File: src/rtl/gcd_pkg.sv
// rtl/gcd_pkg.sv - shared widths, state encodings and result-source codes for the GCD controller
package gcd_pkg;

    localparam int WIDTH  = 8;
    localparam int ITER_W = 8;

    typedef enum logic [2:0] {
        ST_IDLE  = 3'd0,
        ST_LOAD  = 3'd1,
        ST_CHECK = 3'd2,
        ST_SUB_A = 3'd3,
        ST_SUB_B = 3'd4,
        ST_DONE  = 3'd5
    } gcd_state_e;

    localparam logic OUT_SEL_A = 1'b0;
    localparam logic OUT_SEL_B = 1'b1;

endpackage

File: src/rtl/gcd_ctrl.sv
// rtl/gcd_ctrl.sv - control FSM sequencing the subtractive GCD datapath
module gcd_ctrl #(
    parameter int WIDTH    = 8,
    parameter int MAX_ITER = 255
) (
    input  logic                        clk,
    input  logic                        rst,
    input  logic                        start,
    input  logic                        a_gt_b,
    input  logic                        a_lt_b,
    input  logic                        a_eq_b,
    input  logic                        a_zero,
    input  logic                        b_zero,
    output logic                        sel_A,
    output logic                        sel_B,
    output logic                        ld_A,
    output logic                        ld_B,
    output logic                        busy,
    output logic                        done,
    output logic                        err,
    output logic                        out_sel,
    output logic [gcd_pkg::ITER_W-1:0]  iter_cnt
);
    import gcd_pkg::*;

    if (WIDTH != gcd_pkg::WIDTH || MAX_ITER < 1 || MAX_ITER > 255) begin : g_param_check
        $error("gcd_ctrl: WIDTH must match gcd_pkg and MAX_ITER must be 1..255");
    end

    localparam logic [ITER_W-1:0] MAX_CNT = ITER_W'(MAX_ITER);

    gcd_state_e              state, state_d;
    logic                    err_d, out_sel_d;
    logic [ITER_W-1:0]       iter_d;

    always_comb begin
        state_d   = state;
        err_d     = err;
        out_sel_d = out_sel;
        iter_d    = iter_cnt;
        sel_A     = 1'b0;
        sel_B     = 1'b0;
        ld_A      = 1'b0;
        ld_B      = 1'b0;
        done      = 1'b0;
        busy      = (state != ST_IDLE);

        case (state)
            ST_IDLE: begin
                if (start) begin
                    state_d   = ST_LOAD;
                    iter_d    = '0;
                    err_d     = 1'b0;
                    out_sel_d = OUT_SEL_A;
                end
            end
            ST_LOAD: begin
                ld_A    = 1'b1;
                ld_B    = 1'b1;
                state_d = ST_CHECK;
            end
            ST_CHECK: begin
                if (a_zero && b_zero) begin
                    err_d     = 1'b1;
                    out_sel_d = OUT_SEL_A;
                    state_d   = ST_DONE;
                end else if (a_zero) begin
                    out_sel_d = OUT_SEL_B;
                    state_d   = ST_DONE;
                end else if (b_zero || a_eq_b) begin
                    out_sel_d = OUT_SEL_A;
                    state_d   = ST_DONE;
                end else if (iter_cnt == MAX_CNT) begin
                    err_d   = 1'b1;
                    state_d = ST_DONE;
                // Contradictory gt+lt flags take the SUB_B default like any other bad flag set.
                end else if (a_gt_b && !a_lt_b) begin
                    state_d = ST_SUB_A;
                end else begin
                    state_d = ST_SUB_B;
                end
            end
            ST_SUB_A: begin
                sel_A   = 1'b1;
                ld_A    = 1'b1;
                iter_d  = iter_cnt + 1'b1;
                state_d = ST_CHECK;
            end
            ST_SUB_B: begin
                sel_B   = 1'b1;
                ld_B    = 1'b1;
                iter_d  = iter_cnt + 1'b1;
                state_d = ST_CHECK;
            end
            ST_DONE: begin
                done    = 1'b1;
                state_d = ST_IDLE;
            end
            default: state_d = ST_IDLE;
        endcase
    end

    always_ff @(posedge clk or posedge rst) begin
        if (rst) begin
            state    <= ST_IDLE;
            err      <= 1'b0;
            out_sel  <= OUT_SEL_A;
            iter_cnt <= '0;
        end else begin
            state    <= state_d;
            err      <= err_d;
            out_sel  <= out_sel_d;
            iter_cnt <= iter_d;
        end
    end

endmodule
File: config.mk
export PLATFORM = asap7
export DESIGN_NAME = gcd_ctrl
export DESIGN_NICKNAME = d
export VERILOG_FILES = /design/src/rtl/gcd_pkg.sv /design/src/rtl/gcd_ctrl.sv
export SDC_FILE = /design/constraint.sdc
export NUM_CORES = 1
export LEC_CHECK = 0
export BUFFER_PORTS_ARGS = -buffer_cell BUFx2_ASAP7_75t_R
export CAP_MARGIN = 10
export CORE_UTILIZATION = 40
export CORNER = WC
export CTS_CLUSTER_SIZE = 40
export DETAILED_ROUTE_END_ITERATION = 7
export GPL_ROUTABILITY_DRIVEN = 0
export HOLD_SLACK_MARGIN = 12.0
export PLACE_DENSITY_LB_ADDON = 0.2
export SLEW_MARGIN = 20
export SYNTH_ARGS = -nofsm -noshare
export SYNTH_HDL_FRONTEND = slang
export SYNTH_SLANG_ARGS = --single-unit
File: constraint.sdc
# times in ps, capacitances in fF
create_clock -name clk -period 510 [get_ports clk]
set_input_delay 76.5 -clock clk [delete_from_list [all_inputs] [get_ports clk]]
set_output_delay 76.5 -clock clk [all_outputs]
set_load 0.5 [all_outputs]
Word-level counts from Yosys, hierarchy flattened

Cells that the tools add are included.

Flip-flop bits (word level): 13
Latch bits: 0
Bits in writable memories: 0
Memory bits (read-only): 0
Input port bits: 8
Output and inout bits: 16
Word-level logic and storage cells: 55
Memories kept: 0

Add/subtract/negate cells: 1
Multiply operators: 0
Div/mod/pow operators: 0
Magnitude comparators: 0
Equal/unequal tests: 11
Shift operators: 0
Mux-type cells: 24
Bitwise logic cells: 0
Reduce and logical (&&, ||, !) cells: 15

Operator list:

| cell                                                             | number |
|---|---|
| 3-bit two-way mux                                                | 6 |
| 8-bit one-hot mux with 2 select lines                            | 1 |
| 1-bit two-way mux                                                | 13 |
| 3-bit inequality test (second input constant)                    | 3 |
| 3-bit one-hot mux with 3 select lines                            | 1 |
| 8-bit by 1-bit adder with 8-bit output (second input constant)   | 1 |
| 8-bit == test (second input constant)                            | 1 |
| 8-bit two-way mux                                                | 1 |
| 3-bit by 2-bit == test with 1-bit output (second input constant) | 2 |
| 3-bit == test (second input constant)                            | 2 |
| 2-bit OR reduction                                               | 3 |
| 5-bit AND reduction                                              | 1 |
| 4-bit inequality test (second input constant)                    | 1 |
| 1-bit one-hot mux with 2 select lines                            | 2 |
| 2-bit nonzero test                                               | 2 |
| 3-bit by 1-bit == test with 1-bit output (second input constant) | 1 |
| 3-bit zero test                                                  | 1 |
| 3-bit AND reduction                                              | 1 |
| 3-bit nonzero test                                               | 1 |
| 3-bit OR reduction                                               | 1 |
| 1-bit logical AND                                                | 2 |
| 2-bit inequality test (second input constant)                    | 1 |
| 2-bit AND reduction                                              | 1 |
| 1-bit zero test                                                  | 1 |
| 1-bit logical OR                                                 | 1 |

Depth between registers and ports, before layout

Gate-level depths: netlist (run 1).

Depth in word-level cells: 8
Depth in mapped cells: 7
Depth with buffers taken out: 5

Least setup slack after synthesis (run 1)

Ideal clock, no wire load.

Path kind: reg2reg
Start: register iter_cnt[0] (netlist bit)
End: register err
Data arrival time: 358.4 ps
Required time: 477.5 ps
Path slack: 119.2 ps
Stages on the path, launching flop included: 8
Period minus slack after synthesis: 390.8 ps
Cell sequence: DFFASRHQNx1 > BUFx6f > OR4x1 > OR2x2 > OA211x2 > INVx1 > OA211x2 > BUFx6f

Cells in the longest elaborated chain, start to end: 3

Ends and longest elaborated chain:

| element                                | RTL line        | text |
|---|---|---|
| start, declared                        | gcd_ctrl.sv:22  | `output logic [gcd_pkg::ITER_W-1:0] iter_cnt` |
| start signal, assigned                 | gcd_ctrl.sv:113 | `iter_cnt <= iter_d;` |
| 8-bit == test                          | gcd_ctrl.sv:73  | `end else if (iter_cnt == MAX_CNT) begin` |
| 3-bit inequality test (no source line) | n/a             |  |
| 5-bit AND reduction (no source line)   | n/a             |  |
| end signal, assigned                   | gcd_ctrl.sv:111 | `err <= err_d;` |
| end, declared                          | gcd_ctrl.sv:20  | `output logic err,` |

No other way between the ends.
A chain may end at the register's enable or synchronous reset.

Worst setup path after layout (run 1)

Start: register state[0]
End: output port ld_B

Cells in the longest elaborated chain, start to end: 3
Elaborated cells between the ends (all ways): 4

Ends and longest elaborated chain:

| element                                                                   | RTL line        | text |
|---|---|---|
| start, declared                                                           | gcd_ctrl.sv:32  | `gcd_state_e state, state_d;` |
| start signal, assigned                                                    | gcd_ctrl.sv:110 | `state <= state_d;` |
| 3-bit == test or 3-bit by 1-bit == test with 1-bit output (tied branches) | gcd_ctrl.sv:48  | `case (state)` |
| 2-bit OR reduction (no source line) *                                     | n/a             |  |
| 1-bit two-way mux *                                                       | gcd_ctrl.sv:48  |  |
| end, declared                                                             | gcd_ctrl.sv:17  | `output logic ld_B,` |

Mark *: on every way between the ends. The rest lies on a longest branch, timed or not.

==> metrics.md, run 1 <==
| Metric | Value |
|---|---|
| Status | finished clean |
| Crit path required time | 434 ps |
| Max IR drop VDD | 2890 uV |
| Filler instances | 178 |
| Boundary pin count | 24 |
| # DRC | 0 |
| Placed cells | 166 |
| Avg Cell Area, Syn | 0.126 um^2 |
| CTS Buffer Depth | 2 |
| Fin Hold WS | 50.7 ps |
| Routed M3 length | 99 um |
| Finished Cell Area | 15.3 um^2 |
| Clock-pin slew on the worst setup and hold paths | 36 ps |
| Largest family of logic cells by synthesized area | simple AND/OR/NAND/NOR gates |
| Cell Pwr Density | 7570 mW/mm^2 |
| Worst R2R Start | state[0]$_DFFE_PP0P_ |
| Post-DP HPWL | 174 um |
| Worst slew pin tran | 168 ps |
| Max_slew headroom | 0.475 |
| WS Path Type | reg -> out |
| Final setup vio count | 0 |
| Final hold viol count | 0 |
| Clock root cell | BUFx2 |
| Fraction of layout cells with a size suffix above 1 | 0.346 |
| Final wirelength | 209 um |
| CTS Hold Bufs | 0 |
| Placed cell area | 15.0 um^2 |
| Crit path DAT | 371 ps |
| M4 WL post-DR | 19 um |
| Starting DRC count in detailed routing | 28 |
| Detail Route Antenna Nets | 0 |
| Routed length per instance | 1.23 um |
| Vias in the first global route | 830 |
| Synthesis-to-finish area growth | 22.1% |
| Tcrit/Tclk final | 0.878 |
| Worst path bufs/invs | 1 |
| Routed vias | 900 |
| Global-route wire length before repair | 349 um |
| Clock latency at the later pin of the worst-skew pair | 60 ps |
| Starting Density | 0.418 |
| Vias per Instance | 5.29 |
| Chip height | 7.60 um |
| GRT Residual Overflow | 0 |
| Antenna diode count | 0 |
| Post-CTS Setup Inserts | 0 |
| Lkg Pwr | 0.154 uW |
| Core area | 30.0 um^2 |
| Startpoint Class | flop |
| Final min period | 448 ps |
| Post-CTS resize count | 0 |
| Post-synthesis compound-gate area fraction | 0.214 |
| Commonest non-fill, non-tap cells in the layout | BUFx2, INVx1, DFFASRHQNx1, TIEHIx1, AND3x1 |
| Cell Chain, Critical Path | NAND2x1 -> NOR2x1 -> OA21x2 -> BUFx2 |
| Crit path max fanout | 11 |
| 1st-pass router iterations | 2 |
| #FFs+latches synth | 13 |
| Critical Path Slowest Stage Cell | DFFASRHQNx1 |
| Clock Skew | 4.02 ps |
| Clk sinks | 13 |
| Mapped Cells | 100 |
| Critical path startpoint | state[0]$_DFFE_PP0P_ |
| Die X | 7.60 um |
| Pin count of the biggest net entering global routing | 14 |
| Max Clk Rate | 2230 MHz |
| Yosys cell types | 26 |
| Commonest non-fill, non-tap cell in the layout | BUFx2 |
| Final #Nets | 139 |
| Row count | 20 |
| Adder-cell share of the synthesized area | 0 |
| Final Core Density | 0.510 |
| I/O Buffers | 23 |
| M2 WL | 80 um |
| Slew Limit Fails | 0 |
| Seq/Total Area, Yosys | 0.393 |
| Final setup TNS | 0 ps |
| CTS tree | done |
| Xor/xnor cell area share of the yosys netlist | 0.0256 |
| CP peak stage delay | 145 ps |
| Worst min-delay path class | in -> async |
| Die ar. | 57.8 um^2 |
| RSZ-0062 raised after global routing | false |
| Simple-gate share of the synthesized area | 0.220 |
| Worst path top cell family by delay | flip-flops |
| Fin cells | 170 |
| Synth Cell Area | 12.6 um^2 |
| Total CTS buffers | 3 |
| Htree depth | 1 |
| CP endpoint kind | output pin |
| Max cap viols | 0 |
| GRT Util Overall | 0.0463 |
| Yosys warns | 1 |
-- report_power, final --
part,internal [uW],total [uW],switching [uW]
combinational,33.3,57.6,24.2
sequential,30.6,44.8,14.2
clock,6.18,13.6,7.40
total,70.1,116,45.8
-- metal layers --
layer  GRT usage  vias up  part of all wire
M1             -      368                 -
M2        0.0982      465              0.38
M3        0.0863       52              0.47
M4        0.0242       15             0.091
M5        0.0204        0             0.048
M6             0        0                 0
M7             0        -                 0
-- worst paths after layout --
path                                                end  slack [ps]  cells past startpoint
worst min-delay path                    err$_DFFE_PP0P_          51                      2
worst min register to register  iter_cnt[7]$_DFFE_PP0P_          90                      1
min in group clk                    out_sel$_DFFE_PP0P_          54                      2
worst max register to register  iter_cnt[6]$_DFFE_PP0P_          75                      5
worst max-delay path                               ld_B          62                      4
max in group asynchronous       iter_cnt[0]$_DFFE_PP0P_         420                      2
-- cell usage after synthesis --
library cell	instances	share of area
AND3x1	8	0.056
OA21x2	3	0.024
XNOR2x2	1	0.013
AND2x2	3	0.021
OR3x1	5	0.035
DFFASRHQNx1	13	0.39
NAND2x1	4	0.028
OAI21x1	6	0.056
OA211x2	5	0.046
INVx1	20	0.070
TIEHIx1	1	0.0035
AOI21x1	5	0.046
NOR2x1	2	0.014
XOR2x2	1	0.013
BUFx6f	2	0.023
OR2x2	3	0.021
AO32x1	1	0.0093
AO21x1	3	0.021
INVx2	1	0.0046
BUFx3	3	0.021
AO22x1	1	0.010
BUFx4f	1	0.0093
BUFx2	3	0.017
NOR3x1	1	0.013
AND3x2	1	0.0081
OR4x1	3	0.024
-- worst reg2reg max path, delay by kind of cell (launching register included) --
kind / cells / stage delay (ps)
AOI/OAI and AO/OA: 2 / 111
DFF: 1 / 145
and+or+nand+nor: 3 / 153
-- registers in the layout, indices dropped and copies added (netlist names) --
signal and count:
state 3, err 1, out_sel 1, iter_cnt 8
-- kinds of logic (layout without fill, tap and decap cells) --
logic type	Yosys count	count (layout)
other cells	1	13
buf+inv	30	48
compound gates	24	24
xor+xnor	2	2
flops	13	13
simple gates	30	30
-- layout make-up --
| cell class | count | area [um^2] | area share |
|---|---|---|---|
| multi-input combinational | 56 | 5.76 | 0.376 |
| inverter | 21 | 0.933 | 0.0609 |
| tap | 40 | 1.17 | 0.0761 |
| sequential | 13 | 4.93 | 0.322 |
| tie | 13 | 0.569 | 0.0371 |
| clock buffer | 4 | 0.292 | 0.0190 |
| timing repair buffer | 23 | 1.68 | 0.109 |
-- per-stage QoR --
stage	setup WS, ps	total power, uW
floorplan	119	95.0
global placement	89.2	103
detailed placement	81.1	104
CTS	61.3	117
global route	45.1	122
finish	62.4	116
(Power assumes the default switching activity.)
==> run 2: changes to the inputs <==
- clock period: 510 -> 500 ps (I/O delays scaled with it)
==> run 2 against run 1 <==
  * Clock skew increased by 0.41 ps
  * Clock power increased by 4%
  * Worst setup slack improved by 5.5 ps
  * Largest cell class unchanged
==> metrics.md, run 2 (synthesis results as in run 1) <==
| Metric | Value |
|---|---|
| Max IR drop VDD | 3930 uV (was 2890 uV) |
| # DRC | 0 (unchanged) |
| Biggest register | iter_cnt (unchanged) |
| Post-CTS Setup Inserts | 0 (unchanged) |
| Htree depth | 1 (unchanged) |
| Max Clk Rate | 2310 MHz |
| Startpoint Class | flop (unchanged) |
| M4 WL post-DR | 16 um (was 19 um) |
| CTS tree | done (unchanged) |
| CP peak stage delay | 140 ps (was 145 ps) |
| Fraction of layout cells with a size suffix above 1 | 0.351 (was 0.346) |
| Clock Skew | 4.43 ps (was 4.02 ps) |
| Commonest non-fill, non-tap cells in the layout | BUFx2, INVx1, DFFASRHQNx1, TIEHIx1, AND3x1 (unchanged) |
| Cell Pwr Density | 7750 mW/mm^2 (was 7570 mW/mm^2) |
| Status | finished clean (unchanged) |
| Global-route wire length before repair | 361 um (was 349 um) |
| Final #Nets | 140 (was 139) |
| Final min period | 432 ps |
| I/O Buffers | 23 (unchanged) |
| Routed vias | 909 (was 900) |
| Routed length per instance | 1.26 um (was 1.23 um) |
| Worst min-delay path class | in -> async (unchanged) |
| Tcrit/Tclk final | 0.864 |
| Lkg Pwr | 0.155 uW (was 0.154 uW) |
| Pin count of the biggest net entering global routing | 14 (unchanged) |
| Row count | 20 (unchanged) |
| Setup WS post-layout | 67.9 ps (was 62.4 ps) |
| Max cap viols | 0 (unchanged) |
| Clk sinks | 13 (unchanged) |
| Fin cells | 171 (was 170) |
| Final hold viol count | 0 (unchanged) |
| Max FFs per register | 8 (unchanged) |
| Total Power | 119 uW (was 116 uW) |
| RSZ-0062 raised after global routing | false (unchanged) |
| Total CTS buffers | 3 (unchanged) |
| CP endpoint kind | output pin (unchanged) |
| Crit path max fanout | 9 (was 11) |
| Vias in the first global route | 836 (was 830) |
| M2 WL | 90 um (was 80 um) |
| Starting Density | 0.418 (unchanged) |
| Commonest non-fill, non-tap cell in the layout | BUFx2 (unchanged) |
| Final wirelength | 215 um (was 209 um) |
| Post-DP HPWL | 175 um (was 174 um) |
| Synthesis-to-finish area growth | 22.7% (was 22.1%) |
| Cell Chain, Critical Path | NAND2x1 -> NOR2x1 -> OA21x2 -> BUFx2 (unchanged) |
| Crit path required time | 425 ps (was 434 ps) |
| DP Worst Slack | 86.9 ps (was 81.1 ps) |
| WS Path Type | reg -> out (unchanged) |
| Clock root cell | BUFx2 (unchanged) |
| Final setup vio count | 0 (unchanged) |
| Slew Limit Fails | 0 (unchanged) |
| CTS Buffer Depth | 2 (unchanged) |
| Clock-pin slew on the worst setup and hold paths | 38 ps (was 36 ps) |
| Detail Route Antenna Nets | 0 (unchanged) |
| Boundary pin count | 24 (unchanged) |
| Crit path DAT | 357 ps (was 371 ps) |
| Die X | 7.60 um (unchanged) |
| Routed M3 length | 98 um (was 99 um) |
| GRT Residual Overflow | 0 (unchanged) |
| Critical Path Slowest Stage Cell | DFFASRHQNx1 (unchanged) |
| Worst slew pin tran | 174 ps (was 168 ps) |
| Chip height | 7.60 um (unchanged) |
| Placed cells | 167 (was 166) |
| Seq. cell area | 4.93 um^2 (unchanged) |
| Max_slew headroom | 0.456 (was 0.475) |
| Biggest regs | iter_cnt x8, state x3 (unchanged) |
| GRT Util Overall | 0.0484 (was 0.0463) |
| Die ar. | 57.8 um^2 (unchanged) |
| Clock latency at the later pin of the worst-skew pair | 61 ps (was 60 ps) |
| Starting DRC count in detailed routing | 14 (was 28) |
| CTS Hold Bufs | 0 (unchanged) |
| Final setup TNS | 0 ps (unchanged) |
| Fin Hold WS | 49.9 ps (was 50.7 ps) |
| Antenna diode count | 0 (unchanged) |
| Post-CTS resize count | 0 (unchanged) |
| DR top layer | M5 (unchanged) |
| Vias per Instance | 5.32 (was 5.29) |
| Filler instances | 177 (was 178) |
| Multi-input gate area | 5.76 um^2 (unchanged) |
| Core area | 30.0 um^2 (unchanged) |
| 1st-pass router iterations | 2 (unchanged) |
[run 2: cell count changes in the layout (fill, tap and decap cells not counted), sizes merged]
cell	change
BUF	+1
[run 2: final cells by class]
class | count | area share
inverter | 21 | 0.0606
multi-input combinational | 56 | 0.374
sequential | 13 | 0.320
tie | 13 | 0.0369
tap | 40 | 0.0758
clock buffer | 4 | 0.0189
timing repair buffer | 24 | 0.114
[run 2: path summary, 6_finish.rpt]
check                                               end  cells after the start  slack, ps               startpoint
worst max-delay path                               ld_B                      4         68     state[1]$_DFFE_PP0P_
worst min-delay path                out_sel$_DFFE_PP0P_                      2         50                      rst
worst max register to register  iter_cnt[6]$_DFFE_PP0P_                      5         83     state[1]$_DFFE_PP0P_
worst min register to register  iter_cnt[7]$_DFFE_PP0P_                      1         92  iter_cnt[7]$_DFFE_PP0P_
max in group asynchronous       iter_cnt[1]$_DFFE_PP0P_                      2        411                      rst
min in group clk                    out_sel$_DFFE_PP0P_                      2         51                   a_zero
[run 2: per-stage QoR]
step	cell area, um^2	util
after global routing	15.4	0.513
final	15.4	0.513
after global placement	15.1	0.503
after detailed placement	15.1	0.503
after CTS	15.4	0.513
after floorplan	13.1	-
[run 2: routing by layer]
layer / global-route usage / vias up
M7: 0 / -
M6: 0 / 0
M5: 0.0211 / 0
M4: 0.0235 / 16
M3: 0.0896 / 43
M2: 0.105 / 480
M1: - / 370
[run 2: power breakdown]
| part | switching, uW | internal (uW) | leakage (uW) |
|---|---|---|---|
| Sequential | 13.0 | 31.2 | 0.0272 |
| Combinational | 26.2 | 34.5 | 0.124 |
| Clock | 7.86 | 6.31 | 0.00377 |
| Total | 47.0 | 72.1 | 0.155 |
[run 2: critical path: cells and delay by family (launching register included)]
family	cells	cell delay (ps)
AOI/OAI and AO/OA	1	44
DFF	1	140
buffers and inverters	1	28
and+or+nand+nor	2	83
==> run 3: changes to the inputs <==
- PLACE_DENSITY_LB_ADDON: 0.2 -> not set
==> run 3 against run 2 <==
  * Clock power about the same
  * Die area did not move
  * Total power increased by 0.28%
  * Global-route usage up 0.055 points
  * Routed wire length shrank 0.47%
  * Via count grew 2.8%
  * Clock skew is 0.30 ps lower
  * Non-clock buffer count is the same
  * Register-to-register slack worse by 2 ps
  * Cell area unchanged
  * Flip-flop and latch count unchanged
  * Largest power group unchanged
==> metrics.md, run 3 (synthesis results as in run 1) <==
| Metric | Value |
|---|---|
| Status | finished clean (unchanged) |
| Post-CTS Setup Inserts | 0 (unchanged) |
| Routed vias | 934 (was 909) |
| RSZ-0062 raised after global routing | false (unchanged) |
| Crit path DAT | 359 ps (was 357 ps) |
| FF-to-FF End | iter_cnt[6]$_DFFE_PP0P_ (unchanged) |
| Max IR drop VDD | 3360 uV (was 3930 uV) |
| Max FFs per register | 8 (unchanged) |
| Row count | 20 (unchanged) |
| Biggest regs | iter_cnt x8, state x3 (unchanged) |
| Worst R2R Start | state[1]$_DFFE_PP0P_ (unchanged) |
| 1st-pass router iterations | 2 (unchanged) |
| Boundary pin count | 24 (unchanged) |
| Seq pwr share | 0.368 (was 0.371) |
| Total Power | 120 uW (was 119 uW) |
| Lkg Pwr | 0.155 uW (unchanged) |
| Synthesis-to-finish area growth | 22.7% (unchanged) |
| Final setup vio count | 0 (unchanged) |
| Global-route wire length before repair | 369 um (was 361 um) |
| Tcrit/Tclk final | 0.867 (was 0.864) |
| Total CTS buffers | 3 (unchanged) |
| Biggest register | iter_cnt (unchanged) |
| Final wirelength | 214 um (was 215 um) |
| Slew Limit Fails | 0 (unchanged) |
| Clock-pin slew on the worst setup and hold paths | 37 ps (was 38 ps) |
| Final #Nets | 140 (unchanged) |
| Commonest non-fill, non-tap cells in the layout | BUFx2, INVx1, DFFASRHQNx1, TIEHIx1, AND3x1 (unchanged) |
| Clock network power share | 0.117 (was 0.119) |
| Cell Chain, Critical Path | NAND2x1 -> NOR2x1 -> OA21x2 -> BUFx2 (unchanged) |
| Combinational share of power | 0.515 (was 0.510) |
| Max Clk Rate | 2310 MHz (about the same) |
| Max_slew headroom | 0.471 (was 0.456) |
| Worst min-delay path class | in -> async (unchanged) |
| Worst path top cell family by delay | flip-flops (unchanged) |
| Worst path bufs/invs | 1 (unchanged) |
| Startpoint Class | flop (unchanged) |
| CP endpoint kind | output pin (unchanged) |
| Htree depth | 1 (unchanged) |
| WS Path Type | reg -> out (unchanged) |
| Pint | 72.1 uW (about the same) |
| Final min period | 434 ps (was 432 ps) |
| Filler instances | 174 (was 177) |
| Core area | 30.0 um^2 (unchanged) |
| Vias per Instance | 5.46 (was 5.32) |
| Critical Path Slowest Stage Cell | DFFASRHQNx1 (unchanged) |
| Commonest non-fill, non-tap cell in the layout | BUFx2 (unchanged) |
| Crit path required time | 425 ps (about the same) |
| Pin count of the biggest net entering global routing | 14 (unchanged) |
| Crit path max fanout | 9 (unchanged) |
| Chip height | 7.60 um (unchanged) |
| Clock root cell | BUFx2 (unchanged) |
| I/O Buffers | 23 (unchanged) |
| Clk sinks | 13 (unchanged) |
| CTS Buffer Depth | 2 (unchanged) |
| Clock latency at the later pin of the worst-skew pair | 61 ps (about the same) |
| Starting Density | 0.418 (unchanged) |
| CTS Hold Bufs | 0 (unchanged) |
| Final setup TNS | 0 ps (unchanged) |
| # DRC | 0 (unchanged) |
| GRT Residual Overflow | 0 (unchanged) |
| Max cap viols | 0 (unchanged) |
| Detail Route Antenna Nets | 0 (unchanged) |
| Clock Skew | 4.13 ps (was 4.43 ps) |
| Antenna diode count | 0 (unchanged) |
| Cell Pwr Density | 7770 mW/mm^2 (was 7750 mW/mm^2) |
| Die X | 7.60 um (unchanged) |
| Worst reg-to-reg setup slack | 81 ps (was 83 ps) |
| Post-CTS resize count | 0 (unchanged) |
| Starting DRC count in detailed routing | 37 (was 14) |
| CTS tree | done (unchanged) |
| Sw power | 47.4 uW (was 47.0 uW) |
| GRT Util Overall | 0.0489 (was 0.0484) |
| DP Worst Slack | 87.6 ps (was 86.9 ps) |
| Vias in the first global route | 899 (was 836) |
| Routed length per instance | 1.25 um (was 1.26 um) |
| Fraction of layout cells with a size suffix above 1 | 0.351 (unchanged) |
| Path depth of the worst reg2reg path | 5 (unchanged) |
| Die ar. | 57.8 um^2 (unchanged) |
| CP peak stage delay | 139 ps (was 140 ps) |
| Setup WS post-layout | 66.4 ps (was 67.9 ps) |
| Worst slew pin tran | 169 ps (was 174 ps) |
| Post-DP HPWL | 178 um (was 175 um) |
| Final hold viol count | 0 (unchanged) |
| Switch share | 0.396 (was 0.394) |
## run 3: cell counts in the layout (fill, tap and decap cells not counted)
No cell type changed its count.
## run 3: routing by layer
metal	wire [um]	up-vias	GRT usage	part of all wire
M5	11	0	0.0233	0.051
M2	78	499	0.0998	0.36
M7	0	-	0	0
M1	-	370	-	-
M4	16	17	0.0192	0.075
M3	108	48	0.0983	0.50
M6	0	0	0	0
## run 3: final cells by class
class / count / area, um^2 / share of cell area
Clock buffer: 4 / 0.292 / 0.0189
Inverter: 21 / 0.933 / 0.0606
Multi-Input combinational cell: 56 / 5.76 / 0.374
Sequential cell: 13 / 4.93 / 0.320
Tap cell: 40 / 1.17 / 0.0758
Tie cell: 13 / 0.569 / 0.0369
Timing Repair Buffer: 24 / 1.75 / 0.114
## run 3: per-stage QoR
| step | cells | utilization | cell area [um^2] | hold slack (ps) |
|---|---|---|---|---|
| floorplan | 112 | - | 13.1 | 85.8 |
| global placement | 167 | 0.503 | 15.1 | 90.7 |
| detailed placement | 167 | 0.503 | 15.1 | 90.3 |
| CTS | 171 | 0.513 | 15.4 | 50.2 |
| global route | 171 | 0.513 | 15.4 | 46.6 |
| finish | 171 | 0.513 | 15.4 | 48.5 |
## run 3: power by group through the flow
stage | Clock (uW) | Combinational [uW] | Sequential, uW
finish | 14.0 | 61.6 | 44.0
global route | 15.6 | 64.9 | 45.0
CTS | 14.5 | 62.1 | 44.0
detailed placement | 0 | 61.9 | 44.7
global placement | 0 | 61.9 | 44.4
floorplan | 0 | 60.4 | 36.5
## run 3: worst max-delay path by stage
stage / from / endpoint / slack, ps / cells past startpoint
6_report: state[1]$_DFFE_PP0P_ / ld_B / 66 / 4
3_5_place_dp: state[1]$_DFFE_PP0P_ / iter_cnt[6]$_DFFE_PP0P_ / 88 / 5
4_1_cts: state[1]$_DFFE_PP0P_ / ld_B / 67 / 4
3_3_place_gp: state[1]$_DFFE_PP0P_ / iter_cnt[6]$_DFFE_PP0P_ / 95 / 5
5_1_grt: state[1]$_DFFE_PP0P_ / ld_B / 54 / 4
2_1_floorplan: iter_cnt[0]$_DFFE_PP0P_ / err$_DFFE_PP0P_ / 109 / 7
